===== src/rtl/fetch_sequencer_if.sv =====
// Fetch sequencer port bundle: instruction-memory request/response, the decode handshake
// and the redirect/halt controls from the PC logic.
interface fetch_sequencer_if #(
  parameter int ADDR_WIDTH = 32,
  parameter int DATA_WIDTH = 32
);
  logic                  oMemReq;
  logic [ADDR_WIDTH-1:0] oMemAddr;
  logic                  iMemValid;
  logic [DATA_WIDTH-1:0] iMemData;
  logic                  oInstrValid;
  logic [DATA_WIDTH-1:0] oInstr;
  logic [ADDR_WIDTH-1:0] oInstrPC;
  logic                  iInstrReady;
  logic                  iRedirect;
  logic [ADDR_WIDTH-1:0] iRedirectPC;
  logic                  iHalt;
  logic                  oMisaligned;

  // Decode handshake: oInstr/oInstrPC transfer on a rising clock edge where oInstrValid and
  // iInstrReady are both high; oInstrValid never waits on iInstrReady. oMemReq is a one-word
  // request with no back-pressure, answered by an in-order iMemValid pulse at least a cycle later.
  modport master (
    output oMemReq, oMemAddr, oInstrValid, oInstr, oInstrPC, oMisaligned,
    input  iMemValid, iMemData, iInstrReady, iRedirect, iRedirectPC, iHalt
  );

  modport slave (
    input  oMemReq, oMemAddr, oInstrValid, oInstr, oInstrPC, oMisaligned,
    output iMemValid, iMemData, iInstrReady, iRedirect, iRedirectPC, iHalt
  );
endinterface


===== src/rtl/fetch_sequencer.sv =====
// Credit-limited instruction fetch: issues word-aligned reads, buffers in-order responses
// with their PCs, and flushes buffered and in-flight fetches on a redirect.
module fetch_sequencer #(
  parameter int                    ADDR_WIDTH = 32,
  parameter int                    DATA_WIDTH = 32,
  parameter logic [ADDR_WIDTH-1:0] RESET_PC   = '0,
  parameter int                    DEPTH      = 4
) (
  input  logic               iClk,
  input  logic               iRstN,
  fetch_sequencer_if.master  bus,
  output logic [1:0]         oDbgState
);
  localparam int AW = $clog2(DEPTH);
  localparam int PW = AW + 1;

  typedef enum logic [1:0] {
    ST_BOOT   = 2'd0,
    ST_RUN    = 2'd1,
    ST_HALTED = 2'd2
  } state_t;

  state_t                r_state;
  logic [ADDR_WIDTH-1:0] r_pc;
  logic [PW-1:0]         r_wptr;
  logic [PW-1:0]         r_rptr;
  logic [PW-1:0]         r_out;
  logic [PW-1:0]         r_drop;
  logic [AW-1:0]         r_tag_wptr;
  logic [AW-1:0]         r_tag_rptr;
  logic                  r_misaligned;
  logic [DATA_WIDTH-1:0] r_buf_data [DEPTH];
  logic [ADDR_WIDTH-1:0] r_buf_pc   [DEPTH];
  logic [ADDR_WIDTH-1:0] r_tag      [DEPTH];

  logic          w_empty;
  logic          w_full;
  logic [PW-1:0] w_occ;
  logic          w_credit;
  logic          w_redirect;
  logic          w_issue;
  logic          w_enq;
  logic          w_deq;

  assign w_occ      = r_wptr - r_rptr;
  assign w_empty    = (r_wptr == r_rptr);
  assign w_full     = (r_wptr[AW-1:0] == r_rptr[AW-1:0]) && (r_wptr[PW-1] != r_rptr[PW-1]);
  // Buffered plus in-flight words may not exceed the buffer, so every response has a slot.
  assign w_credit   = ({1'b0, w_occ} + {1'b0, r_out}) < (PW+1)'(DEPTH);
  assign w_redirect = bus.iRedirect && (r_state != ST_BOOT);
  assign w_issue    = (r_state == ST_RUN) && w_credit && !w_redirect;
  assign w_enq      = bus.iMemValid && (r_drop == '0) && !w_redirect;
  assign w_deq      = !w_empty && bus.iInstrReady && !w_redirect;

  assign bus.oMemReq     = w_issue;
  assign bus.oMemAddr    = w_issue ? r_pc : '0;
  assign bus.oInstrValid = !w_empty;
  assign bus.oInstr      = w_empty ? '0 : r_buf_data[r_rptr[AW-1:0]];
  assign bus.oInstrPC    = w_empty ? '0 : r_buf_pc[r_rptr[AW-1:0]];
  assign bus.oMisaligned = r_misaligned;
  assign oDbgState       = r_state;

  always_ff @(posedge iClk or negedge iRstN) begin
    if (!iRstN) begin
      r_state      <= ST_BOOT;
      r_pc         <= RESET_PC;
      r_wptr       <= '0;
      r_rptr       <= '0;
      r_out        <= '0;
      r_drop       <= '0;
      r_tag_wptr   <= '0;
      r_tag_rptr   <= '0;
      r_misaligned <= 1'b0;
    end else begin
      case (r_state)
        ST_BOOT:   r_state <= ST_RUN;
        ST_RUN:    if (bus.iHalt) r_state <= ST_HALTED;
        ST_HALTED: if (!bus.iHalt) r_state <= ST_RUN;
        default:   r_state <= ST_BOOT;
      endcase

      r_misaligned <= w_redirect && (bus.iRedirectPC[1:0] != 2'b00);

      if (w_redirect) r_pc <= {bus.iRedirectPC[ADDR_WIDTH-1:2], 2'b00};
      else if (w_issue) r_pc <= r_pc + ADDR_WIDTH'(4);

      r_out <= r_out + PW'(w_issue) - PW'(bus.iMemValid);

      // Everything still in flight after this cycle's response belongs to the old path.
      if (w_redirect) r_drop <= r_out - PW'(bus.iMemValid);
      else if (bus.iMemValid && (r_drop != '0)) r_drop <= r_drop - PW'(1);

      if (w_issue) r_tag_wptr <= r_tag_wptr + AW'(1);
      if (bus.iMemValid) r_tag_rptr <= r_tag_rptr + AW'(1);

      if (w_redirect) begin
        r_rptr <= r_wptr;
      end else begin
        if (w_enq) r_wptr <= r_wptr + PW'(1);
        if (w_deq) r_rptr <= r_rptr + PW'(1);
      end
    end
  end

  always_ff @(posedge iClk) begin
    if (w_issue) r_tag[r_tag_wptr] <= r_pc;
    if (w_enq) begin
      r_buf_data[r_wptr[AW-1:0]] <= bus.iMemData;
      r_buf_pc[r_wptr[AW-1:0]]   <= r_tag[r_tag_rptr];
    end
  end

  a_no_overflow: assert property (@(posedge iClk) disable iff (!iRstN)
    !(bus.iMemValid && (r_drop == '0) && w_full && !w_redirect));
endmodule


===== src/flat_wrapper.sv =====
// flat-port wrapper written by rule: the top's interface ports become plain ports
module fetch_sequencer_flat 
#(
  parameter int                    ADDR_WIDTH = 32,
  parameter int                    DATA_WIDTH = 32,
  parameter logic [ADDR_WIDTH-1:0] RESET_PC   = '0,
  parameter int                    DEPTH      = 4
)
  (iClk, iRstN, oDbgState, bus_oMemReq, bus_oMemAddr, bus_oInstrValid, bus_oInstr, bus_oInstrPC, bus_oMisaligned, bus_iMemValid, bus_iMemData, bus_iInstrReady, bus_iRedirect, bus_iRedirectPC, bus_iHalt);
  fetch_sequencer_if #(.ADDR_WIDTH(ADDR_WIDTH), .DATA_WIDTH(DATA_WIDTH)) bus_i ();
  input  logic iClk;
  input  logic iRstN;
  output logic [1:0] oDbgState;
  output wire logic [$bits(bus_i.oMemReq)-1:0] bus_oMemReq;
  output wire logic [$bits(bus_i.oMemAddr)-1:0] bus_oMemAddr;
  output wire logic [$bits(bus_i.oInstrValid)-1:0] bus_oInstrValid;
  output wire logic [$bits(bus_i.oInstr)-1:0] bus_oInstr;
  output wire logic [$bits(bus_i.oInstrPC)-1:0] bus_oInstrPC;
  output wire logic [$bits(bus_i.oMisaligned)-1:0] bus_oMisaligned;
  input wire logic [$bits(bus_i.iMemValid)-1:0] bus_iMemValid;
  input wire logic [$bits(bus_i.iMemData)-1:0] bus_iMemData;
  input wire logic [$bits(bus_i.iInstrReady)-1:0] bus_iInstrReady;
  input wire logic [$bits(bus_i.iRedirect)-1:0] bus_iRedirect;
  input wire logic [$bits(bus_i.iRedirectPC)-1:0] bus_iRedirectPC;
  input wire logic [$bits(bus_i.iHalt)-1:0] bus_iHalt;
  assign bus_oMemReq = bus_i.oMemReq;
  assign bus_oMemAddr = bus_i.oMemAddr;
  assign bus_oInstrValid = bus_i.oInstrValid;
  assign bus_oInstr = bus_i.oInstr;
  assign bus_oInstrPC = bus_i.oInstrPC;
  assign bus_oMisaligned = bus_i.oMisaligned;
  assign bus_i.iMemValid = bus_iMemValid;
  assign bus_i.iMemData = bus_iMemData;
  assign bus_i.iInstrReady = bus_iInstrReady;
  assign bus_i.iRedirect = bus_iRedirect;
  assign bus_i.iRedirectPC = bus_iRedirectPC;
  assign bus_i.iHalt = bus_iHalt;
  fetch_sequencer #(.ADDR_WIDTH(ADDR_WIDTH), .DATA_WIDTH(DATA_WIDTH), .RESET_PC(RESET_PC), .DEPTH(DEPTH)) u_core (.iClk(iClk), .iRstN(iRstN), .bus(bus_i), .oDbgState(oDbgState));
endmodule

===== config.mk =====
export PLATFORM = ihp-sg13g2
export DESIGN_NAME = fetch_sequencer_flat
export DESIGN_NICKNAME = d
export VERILOG_FILES = /design/src/rtl/fetch_sequencer_if.sv /design/src/rtl/fetch_sequencer.sv /design/src/flat_wrapper.sv
export SDC_FILE = /design/constraint.sdc
export NUM_CORES = 1
export LEC_CHECK = 0
export BUFFER_PORTS_ARGS = -buffer_cell sg13g2_buf_2
export CAP_MARGIN = 20
export CORE_UTILIZATION = 55
export DETAILED_ROUTE_END_ITERATION = 10
export PLACE_DENSITY = 0.77
export SLEW_MARGIN = 20
export SYNTH_ARGS = -nofsm -noshare
export SYNTH_HDL_FRONTEND = slang
export SYNTH_SLANG_ARGS = --single-unit
export TNS_END_PERCENT = 30

===== constraint.sdc =====
create_clock -name iClk -period 2.2 [get_ports iClk]
set_input_delay 0.22 -clock iClk [delete_from_list [all_inputs] [get_ports iClk]]
set_output_delay 0.22 -clock iClk [all_outputs]
set_load 0.005 [all_outputs]

# --- After elaboration in Yosys (flattened, before gate mapping) ---
# Memory sizes are Yosys's and may differ from the RTL's.
# Cells that the tools add are included.
op_classes:
  n_mux: 16
  multipliers: 0
  shift: 0
  n_reduce_logical: 21
  n_eq_ne: 5
  n_div: 0
  n_bitwise: 1
  n_lt_le_gt_ge: 1
  add_sub_neg: 11
ops:
  columns: ["operator", "n"]
  rows:
  - ["$mux W32", 5]
  - ["$add A32 B3 Y32 const B", 1]
  - ["$mux W3", 4]
  - ["$reduce_bool A2 Y1", 5]
  - ["$logic_and A1 B1 Y1", 9]
  - ["$add A3 B1 Y3 const B", 2]
  - ["$pmux W2 S3", 1]
  - ["$sub A3 B1 Y3", 2]
  - ["$add A2 B1 Y2 const B", 2]
  - ["$add A3 B3 Y4", 1]
  - ["$lt A4 B3 Y1 const B", 1]
  - ["$mux W1", 4]
  - ["$mux W2", 2]
  - ["$ne A2 B2 Y1 const B", 2]
  - ["$reduce_and A2 Y1", 2]
  - ["$add A3 B1 Y3", 1]
  - ["$eq A3 B3 Y1", 1]
  - ["$logic_not A3 Y1", 1]
  - ["$reduce_bool A3 Y1", 1]
  - ["$sub A3 B1 Y3 const B", 1]
  - ["$sub A3 B3 Y3", 1]
  - ["$eq A2 B1 Y1 const B", 1]
  - ["$eq A2 B2 Y1 const B", 1]
  - ["$logic_not A1 Y1", 2]
  - ["2 further kinds", 2]
totals:
  latch_bits: 0
  mem_count: 3
  rom_bits: 0
  ram_bits: 384
  output_inout_bits: 101
  regBits: 51
  word_cells: 67
  input_bits: 70
memory_table:
  columns: ["name", "words", "width", "read_ports", "rd_clocked_by_memory_dff", "wr", "line_no", "text"]
  rows:
  - ["u_core.r_buf_data", 4, 32, 1, 0, 1, "fetch_sequencer.sv:32", "logic [DATA_WIDTH-1:0] r_buf_data [DEPTH];"]
  - ["u_core.r_buf_pc", 4, 32, 1, 0, 1, "fetch_sequencer.sv:33", "logic [ADDR_WIDTH-1:0] r_buf_pc [DEPTH];"]
  - ["u_core.r_tag", 4, 32, 1, 0, 1, "fetch_sequencer.sv:34", "logic [ADDR_WIDTH-1:0] r_tag [DEPTH];"]

# --- Depth between registers and ports, before layout ---
# Gate-level depths: netlist (run 1).
depth:
  word_depth: 7
  depth_mapped: 13

# --- Least setup slack after synthesis (run 1) ---
# OpenSTA, ideal clock, no wires.
synth_path:
  path_type: "flip-flop to output port"
  startpoint: "reg u_core.r_wptr[1]"
  endpoint: "out bus_oMemAddr[18]"
  t_arrival_ps: 1278
  path_stages_with_launch: 13
  slack_ps: 702
  cell_sequence: "dfrbpq_1 buf_8 xor2_1 or3_1 nand3_1 buf_4 or3_1 buf_4 inv_8 buf_16 buf_4 buf_2 and2_1"
synth_between:
  elab_chain_len: 6
synth_lines:
  columns: ["element", "line_no", "text"]
  rows:
  - ["start, declared", "fetch_sequencer.sv:25", "logic [PW-1:0] r_wptr;"]
  - ["start signal, assigned", "fetch_sequencer.sv:99", "if (w_enq) r_wptr <= r_wptr + PW'(1);"]
  - ["$sub A3 B3 Y3", "fetch_sequencer.sv:45", "assign w_occ = r_wptr - r_rptr;"]
  - ["$add A3 B3 Y4", "fetch_sequencer.sv:49", "assign w_credit = ({1'b0, w_occ} + {1'b0, r_out}) < (PW+1)'(DEPTH);"]
  - ["$lt A4 B3 Y1", "fetch_sequencer.sv:49", null]
  - ["$logic_and A1 B1 Y1 (2 in series)", "fetch_sequencer.sv:51", "assign w_issue = (r_state == ST_RUN) && w_credit && !w_redirect;"]
  - ["named net bus_oMemReq", "flat_wrapper.sv:14", "output wire logic [$bits(bus_i.oMemReq)-1:0] bus_oMemReq;"]
  - ["$mux W32", "fetch_sequencer.sv:56", "assign bus.oMemAddr = w_issue ? r_pc : '0;"]
  - ["end, declared", "flat_wrapper.sv:15", "output wire logic [$bits(bus_i.oMemAddr)-1:0] bus_oMemAddr;"]
# The timed path passes the listed nets, and every way through them passes these cells.

# --- Final worst setup path (run 1) ---
layout_path:
  startpoint: "reg u_core.r_wptr[0]"
  endpoint: "out bus_oMemAddr[10]"
layout_between:
  elab_chain_len: 6
layout_lines:
  columns: ["element", "line_no"]
  rows:
  - ["$sub A3 B3 Y3", "fetch_sequencer.sv:45"]
  - ["$add A3 B3 Y4", "fetch_sequencer.sv:49"]
  - ["$lt A4 B3 Y1", "fetch_sequencer.sv:49"]
  - ["$logic_and A1 B1 Y1 (2 in series)", "fetch_sequencer.sv:51"]
  - ["$mux W32", "fetch_sequencer.sv:56"]
# Every way passes these cells.

==> results of run 1 <==
==> repair_timing <==
action                                  in CTS  in global routing
endpoints found under the setup margin      60                 46
setup buffers                                3                  1
resized for setup                           11                 11
pin swaps                                    2                  3
==> cell families after synthesis <==
logic type,synth area share
other,0.000404
AOI/OAI and AO/OA,0.0131
muxes,0.286
buffers and inverters,0.0462
and+or+nand+nor,0.0722
DFF,0.569
xor gates and xnor gates,0.0129
==> worst min path at each step <==
stage	start	end	cells after the start
global route	bus_iRedirectPC[18]	u_core.r_pc[18]	3
global placement	u_core.r_drop[2]	u_core.r_drop[2]	2
floorplan	u_core.r_wptr[2]	u_core.r_wptr[2]	1
CTS	bus_iRedirectPC[10]	u_core.r_pc[10]	3
detailed placement	u_core.r_wptr[2]	u_core.r_wptr[2]	1
finish	bus_iHalt	u_core.oDbgState[0]	2
==> where the power goes <==
group	switching [mW]	total [mW]	internal, mW
logic	3.23	7.99	4.75
registers	1.30	15.8	14.5
clock network	2.17	6.21	4.04
total	6.71	30.0	23.3
==> final cells by class <==
type / instances / area [µm²] / share of cell area
Clock buffer: 66 / 2800 / 0.0656
Clock inverter: 1 / 5.44 / 0.000128
Tie cell: 372 / 2700 / 0.0633
Timing Repair Buffer: 332 / 2830 / 0.0663
Sequential cell: 417 / 20400 / 0.479
Inverter: 11 / 72.6 / 0.00170
Multi-Input combinational cell: 826 / 13800 / 0.324
==> cell usage in the layout, fill, tap and decap left out, types with 12 or more instances in the layout <==
master | Yosys | final
dfrbpq_1 | 417 | 415
mux2_1 | 373 | 373
tiehi | 1 | 368
buf_2 | 46 | 198
buf_1 | 76 | 127
mux4_1 | 92 | 92
and2_1 | 90 | 89
buf_16 | 4 | 57
nand2_1 | 46 | 46
nand3_1 | 33 | 33
o21ai_1 | 27 | 27
xnor2_1 | 26 | 26
nor2_1 | 23 | 23
nand4_1 | 20 | 20
nor4_1 | 15 | 15
nand2b_1 | 12 | 12
==> worst max-delay path, cell delays in order (launching register included) <==
cell and delay [ns]:
dfrbpq_2 0.23, buf_1 0.11, nand2b_1 0.09, a21oi_1 0.08, xnor2_1 0.12, or3_2 0.26, inv_8 0.04, buf_1 0.11
buf_2 0.13, buf_2 0.11, and2_1 0.10, buf_2 0.08
==> routing by layer <==
metal,global-route usage,vias up
Metal1,-,6328
Metal2,0.231,5644
Metal3,0.156,149
Metal4,0.00102,0
Metal5,0,-
==> state kept, by name, indices dropped and copies added (netlist names) <==
signal	flops
u_core.r_buf_data	128
u_core.bus.oMisaligned	1
u_core.r_buf_pc	120
u_core.r_pc	30
u_core.r_drop	3
u_core.oDbgState	2
u_core.r_tag	120
u_core.r_tag_wptr	2
u_core.r_rptr	3
u_core.r_wptr	3
u_core.r_out	3
u_core.r_tag_rptr	2
==> stage by stage <==
step / hold WS, ns / std cells / utilization / instance area, µm²
floorplan: 0.280 / 1777 / - / 38600
global placement: 0.297 / 1954 / 0.616 / 39800
detailed placement: 0.308 / 1954 / 0.616 / 39800
CTS: 0.0103 / 2024 / 0.660 / 42600
global route: 0.00294 / 2025 / 0.661 / 42600
finish: 0.0325 / 2025 / 0.661 / 42600
==> summary by stage, run 1 <==
Status
The run finished with clean final reports.

Synth
The count of yosys warnings during synthesis is 1. In this run the cell area of the synthesized design comes to 35900 µm². Counting every instance in the synthesized netlist gives 1407. After synthesis, the netlist uses 35 different library cells. Sorting the synthesized cells by how often they occur yields dfrbpq_1, mux2_1, mux4_1. The register area share after synthesis is 0.569. The area share of the largest cell type after synthesis is 0.569. The average size of a mapped cell is 25.5 µm². Yosys attributes the largest share of cell area to dfrbpq_1, mux2_1, mux4_1.

The synthesized flop and latch total is 417. dfrbpq_1 is the most common cell in the netlist. The flip-flop cell with the highest count after synthesis is dfrbpq_1. The library cell with the largest summed area after synthesis is dfrbpq_1.

Detailed routing
The routed layout has 12100 vias. After detailed routing, the number of vias per cell comes to 5.99. The number of iterations in the first detailed-routing pass is 4. The routed length per instance is 30.8 µm. In this run, the number of DRC markers left after iteration 0 of detailed routing was 592. The top layer used by detailed routing is Metal4.

The number of remaining DRC errors is 0. The Metal3 wirelength from detailed routing is 28.2 mm. Summed over all nets, wire length on Metal4 after detailed routing comes to 868 µm.

The count of nets left with antenna violations once routing finished came out at 0. The detailed router put a total of 33.3 mm of wire on Metal2. Summed over all layers, the routed wires come to 62.4 mm.

Worst setup path
The number of cells on the worst reg-to-reg path is 6. The endpoint identified for the worst register-to-register timing path is u_core.r_pc[31]. Following the worst setup path forward leads to its endpoint at bus_oMemAddr[10].

The largest fanout on the critical path is 8. The launch point of the worst path is u_core.r_wptr[0]. The worst setup path is captured at a primary output. The startpoint identified for the worst register-to-register timing path is u_core.r_pc[12].

The critical setup path kind is reg2out. The worst setup path is launched from a register. Data on the critical path is required at its endpoint by 1.98 ns. The slack of the worst reg-to-reg path is 0.40 ns. The arrival time reported for the critical path endpoint is 1.81 ns.

GRT
The initial antenna violation count is 0. Global routing finished with a remaining overflow of 0. The first global-routing pass estimated 95.9 mm of wire. Entering global routing, the biggest net connects 9 pins.

The combined global-route utilization of all metal layers is 0.0951. The number of global-route vias before repair is 13300.

Timing
The clock period minus final worst setup slack is 2.03 ns. The max-slew violation total from the final report is 0. The worst clock skew on the final layout is 0.0150 ns. Setup violations remaining at the end of the flow were counted as 0. Static timing analysis puts the maximum clock frequency at 0.493 GHz. The number of endpoints with negative hold slack in the final report is 0. Once routing completed, OpenROAD measured the worst setup slack at 0.171 ns. Of the available clock period, the critical path in the final layout requires 0.922.

After routing, the total negative slack on setup checks comes to 0 ns. The normalized max-slew margin is 0.832. The number of max-fanout violations in the final report came to 0.

For the pin with the worst max-slew slack, the measured transition is 0.421 ns. Setup repair after global routing left no endpoint under its margin.

CTS
The clock insertion delay at the later pin of the skew report is 0.34 ns. The TritonCTS clock tree is done. The clock passes through at most 3 buffers. The clock transition time at the flip-flop clock pins of the worst setup and hold paths is 0.03 ns. Clock tree synthesis inserted a total of 62 buffers. The quantity of hold-fixing buffers added after cts is 0. The H-tree was split into 3 levels. The tree is rooted in a buf_8.

The clock net in this run drives a total of 417 sinks.

Cells and area
The area added between synthesis and finish is 18.8%. The final layout contains 2092 nets. In the final layout, the share of cells above drive strength 1 is 0.138. The filler cell count in the final layout is 2865. 0 antenna diodes ended up in the layout.

Floorplan
The die outline height is 290 µm. The initial cell density of the core is 0.556. The boundary pin count is 171. The overall die area is 84400 µm². The region available for standard cell placement spans 64600 µm². The placement row count is 67. Measured along the x axis, the die boundary spans 290 µm.

The well tap count is 0.

Placed design
The congestion estimate from routability-driven global placement came to 0.559. Detailed placement finished with a half-perimeter wire length of 47.4 mm. In this run the tool buffered the top-level ports with 166 buffer cells. The worst setup timing slack at the placement stage is 0.209 ns.

Power and ir drop
The design draws 30.0 mW. Dividing total power by cell area gives a power density of 704 nW/µm². The worst-case IR drop observed on VDD is 6220 µV.

The leakage component of the power is 1670 nW.

Worst hold path
The path class of the tightest hold or removal check is in2reg.

Flow run
The tool flagged a number of max-cap violations equal to 0.
Power figures use the tool's default switching activity.
==> run 2, diff against run 1 <==
--- a/config.mk
+++ b/config.mk
@@ -8,6 +8,7 @@
 export BUFFER_PORTS_ARGS = -buffer_cell sg13g2_buf_2
 export CAP_MARGIN = 20
 export CORE_UTILIZATION = 55
+export CTS_CLUSTER_SIZE = 7
 export DETAILED_ROUTE_END_ITERATION = 10
 export PLACE_DENSITY = 0.77
 export SLEW_MARGIN = 20
==> constraint.sdc (replaced) <==
create_clock -name iClk -period 2.2 [get_ports iClk]
set_input_delay 0.11 -clock iClk [delete_from_list [all_inputs] [get_ports iClk]]
set_output_delay 0.11 -clock iClk [all_outputs]
set_load 0.005 [all_outputs]
==> run 2 against run 1 <==
  * Clock-buffer cell count rose by 16
  * Critical endpoint is now bus_oInstr[20]
  * Hold slack better by 0.016 ns
  * Largest cell class unchanged
  * Clock power is 25% higher
  * Final cell count grew 4.5%
  * Highest routed layer is now Metal5
  * Power up 5.4%
  * The flow now finishes with violations (max-fanout violations)
  * Via count grew 2.9%
  * Global-route usage grew 0.36 points
  * Critical path type unchanged
==> summary by stage, run 2 (synthesis gave the netlist of run 1 again) <==
Status
The flow ran to the end, but the final reports show violations. The checks that failed: max-fanout violations.

Placed design
The number of port buffers is 166. Routability-driven placement finished with a final weighted congestion of 0.552. The cell count after placement is 1964. The worst setup timing slack at the placement stage is 0.252 ns. The half-perimeter wire length after detailed placement is 47.2 mm.

Once placement finished, the instance area stood at 39800 µm².

Worst setup path
The critical path is of the reg2out type. Along the worst path, the maximum fanout reaches 8. At the worst endpoint, the arrival time is 1.94 ns. The worst setup path is launched from a register.

The worst path required time is 2.09 ns. STA classifies the critical path endpoint as a primary output.

Cells and area
The total non-filler cell area in the finished layout is 44600 µm². The net count of the finished layout is 2183. The finished layout holds 2116 standard cells, fillers aside. The most common cell after layout, fill and taps aside is dfrbpq_1. The number of antenna diodes is 0. The flip-flop count of the largest register, all copies and words added is 128. Of the cells placed in the final design, the portion with a size suffix greater than 1 is 0.135. In the layout the commonest cells are dfrbpq_1, mux2_1, tiehi, buf_2, buf_1. Fill cells in the final layout number 2637.

Compared with the post-synthesis result, the final layout area differs by 24.3%.

Timing
The slew at the pin closest to its max-slew limit is 0.500 ns. The worst hold slack across all endpoints is 0.0487 ns. The routed design could run at a clock period as short as 2.05 ns.

In this run the tightest slew margin relative to its limit is 0.800. The number of max-fanout violations in the final report is 1. Setup repair after global routing left no endpoint under its margin.

Clock skew on the completed layout was measured at 0.00731 ns. The share of the clock period used by the worst path after layout is 0.931. Setup violations remaining at the end of the flow were counted as 0. Derived from the worst setup path, the maximum achievable clock frequency is 0.488 GHz.

The worst path setup slack after routing is 0.152 ns. The max-slew violation total from the final report is 0. The number of endpoints with negative hold slack in the final report is 0.

GRT
The number of global-route vias before repair is 13700. Entering global routing, the biggest net connects 17 pins. The first global-routing pass estimated 99.3 mm of wire.

The combined global-route utilization of all metal layers is 0.0987. Global routing finished with a remaining overflow of 0. The initial antenna violation count is 0.

Power and ir drop
The share of total power dissipated in combinational logic is 0.255. The clock share of power is 0.245. Of the total power, the share spent switching nets is 0.220.

The internal power contribution is 24.7 mW. For this design the static power due to leakage is 1620 nW. The worst voltage drop across the vdd grid is 16000 µV. Total power for the finished layout comes to 31.6 mW.

Of the total power, registers draw 0.499. Summed over all nets, the switching power comes to 6.98 mW. The power per cell area is 709 nW/µm².

Detailed routing
The routed length per instance is 30.2 µm. The number of vias per cell is 5.90. The DRC violation total after the first TritonRoute iteration is 629.

The total vias in the final route is 12500. The total wirelength of the detailed-routed design is 63.9 mm. The number of nets still failing antenna checks after routing is 0. The number of iterations in the first detailed-routing pass is 5. After detailed routing, the number of remaining DRC violations is 0.

Floorplan
The width of the die is 290 µm. The boundary pin count is 171. The area of the placeable core is 64600 µm². The overall die area is 84400 µm². The die outline height is 290 µm. The initial cell density of the core is 0.556.

The well tap count is 0. Row generation in the floorplan step produced 67 rows.

CTS
The longest clock path from root to sink contains 3 buffers. The cell sitting at the root of the clock tree is a buf_8. Clock-pin slew was measured on the worst setup and hold paths at 0.02 ns. The number of clock buffers added by TritonCTS is 77.

The clock insertion delay at the later pin of the skew report is 0.39 ns. The deepest level of the CTS H-tree is 4. TritonCTS built the clock tree. For this design, the sink count on the clock tree is 417.

Flow run
The number of maximum-capacitance violations is 0.

Worst hold path
The min-delay analysis places its worst path in the category in2reg.
[run 2: cell count changes in the layout (fill, tap and decap cells not counted), moves of 3 or more]
| cell | previous run | this run |
|---|---|---|
| buf_2 | 198 | 195 |
| dlygate4sd3_1 | 0 | 67 |
| buf_1 | 127 | 144 |
| buf_8 | 10 | 2 |
| buf_4 | 6 | 2 |
| buf_16 | 57 | 80 |
[run 2: per-layer routing]
metal	track usage	wire [µm]	vias to the layer above
Metal1	-	-	6535
Metal2	0.247	34800	5740
Metal3	0.156	28000	197
Metal4	0.000254	1040	5
Metal5	0	52	-
[run 2: layout make-up]
type / count / area [µm²] / area share
inverters: 11 / 72.6 / 0.00163
repair buffers: 408 / 3940 / 0.0882
clock buffers: 82 / 3680 / 0.0824
tie cells: 372 / 2700 / 0.0605
multi-input cells: 826 / 13800 / 0.309
flip-flops and latches: 417 / 20400 / 0.458
[run 2: path summary, 6_finish.rpt]
check                                    startpoint  depth (start not counted)                  end  slack [ns]
min in group asynchronous                     iRstN                          2      u_core.r_pc[23]        0.33
max in group asynchronous                     iRstN                          4  u_core.oDbgState[0]        1.26
worst min register to register  u_core.r_tag[1][18]                          1  u_core.r_tag[1][18]        0.31
worst min-delay path                bus_iInstrReady                          4     u_core.r_rptr[2]        0.05
worst max register to register     u_core.r_wptr[1]                          8  u_core.r_tag[1][22]        0.33
worst max-delay path               u_core.r_rptr[0]                          6       bus_oInstr[20]        0.15
[run 2: critical path: stages (launching register included)]
cell and delay (ns):
dfrbpq_2 0.22, buf_1 0.26, buf_1 0.32, buf_1 0.29, mux4_1 0.29, and2_1 0.09, buf_2 0.08
[run 2: timing repair]
item                                    4_1_cts  5_1_grt
hold endpoints to repair                    169        0
pin swaps                                     0        3
resized for setup                             7       11
endpoints found under the setup margin       20       42
setup buffers                                 0        3
hold buffers                                 67        0
[run 2: per-stage QoR]
stage	setup TNS [ns]	util
6_report	0	0.691
2_1_floorplan	0	-
3_3_place_gp	0	0.616
4_1_cts	-0.00386	0.691
3_5_place_dp	0	0.616
5_1_grt	0	0.691
[run 2: power groups by stage]
stage	Clock (mW)	Sequential [mW]	Combinational [mW]
final	7.76	15.8	8.08
after global routing	8.13	16.1	8.75
after CTS	7.81	15.8	8.12
after detailed placement	0	15.9	7.96
after global placement	0	15.8	7.82
after floorplan	0	15.2	6.29
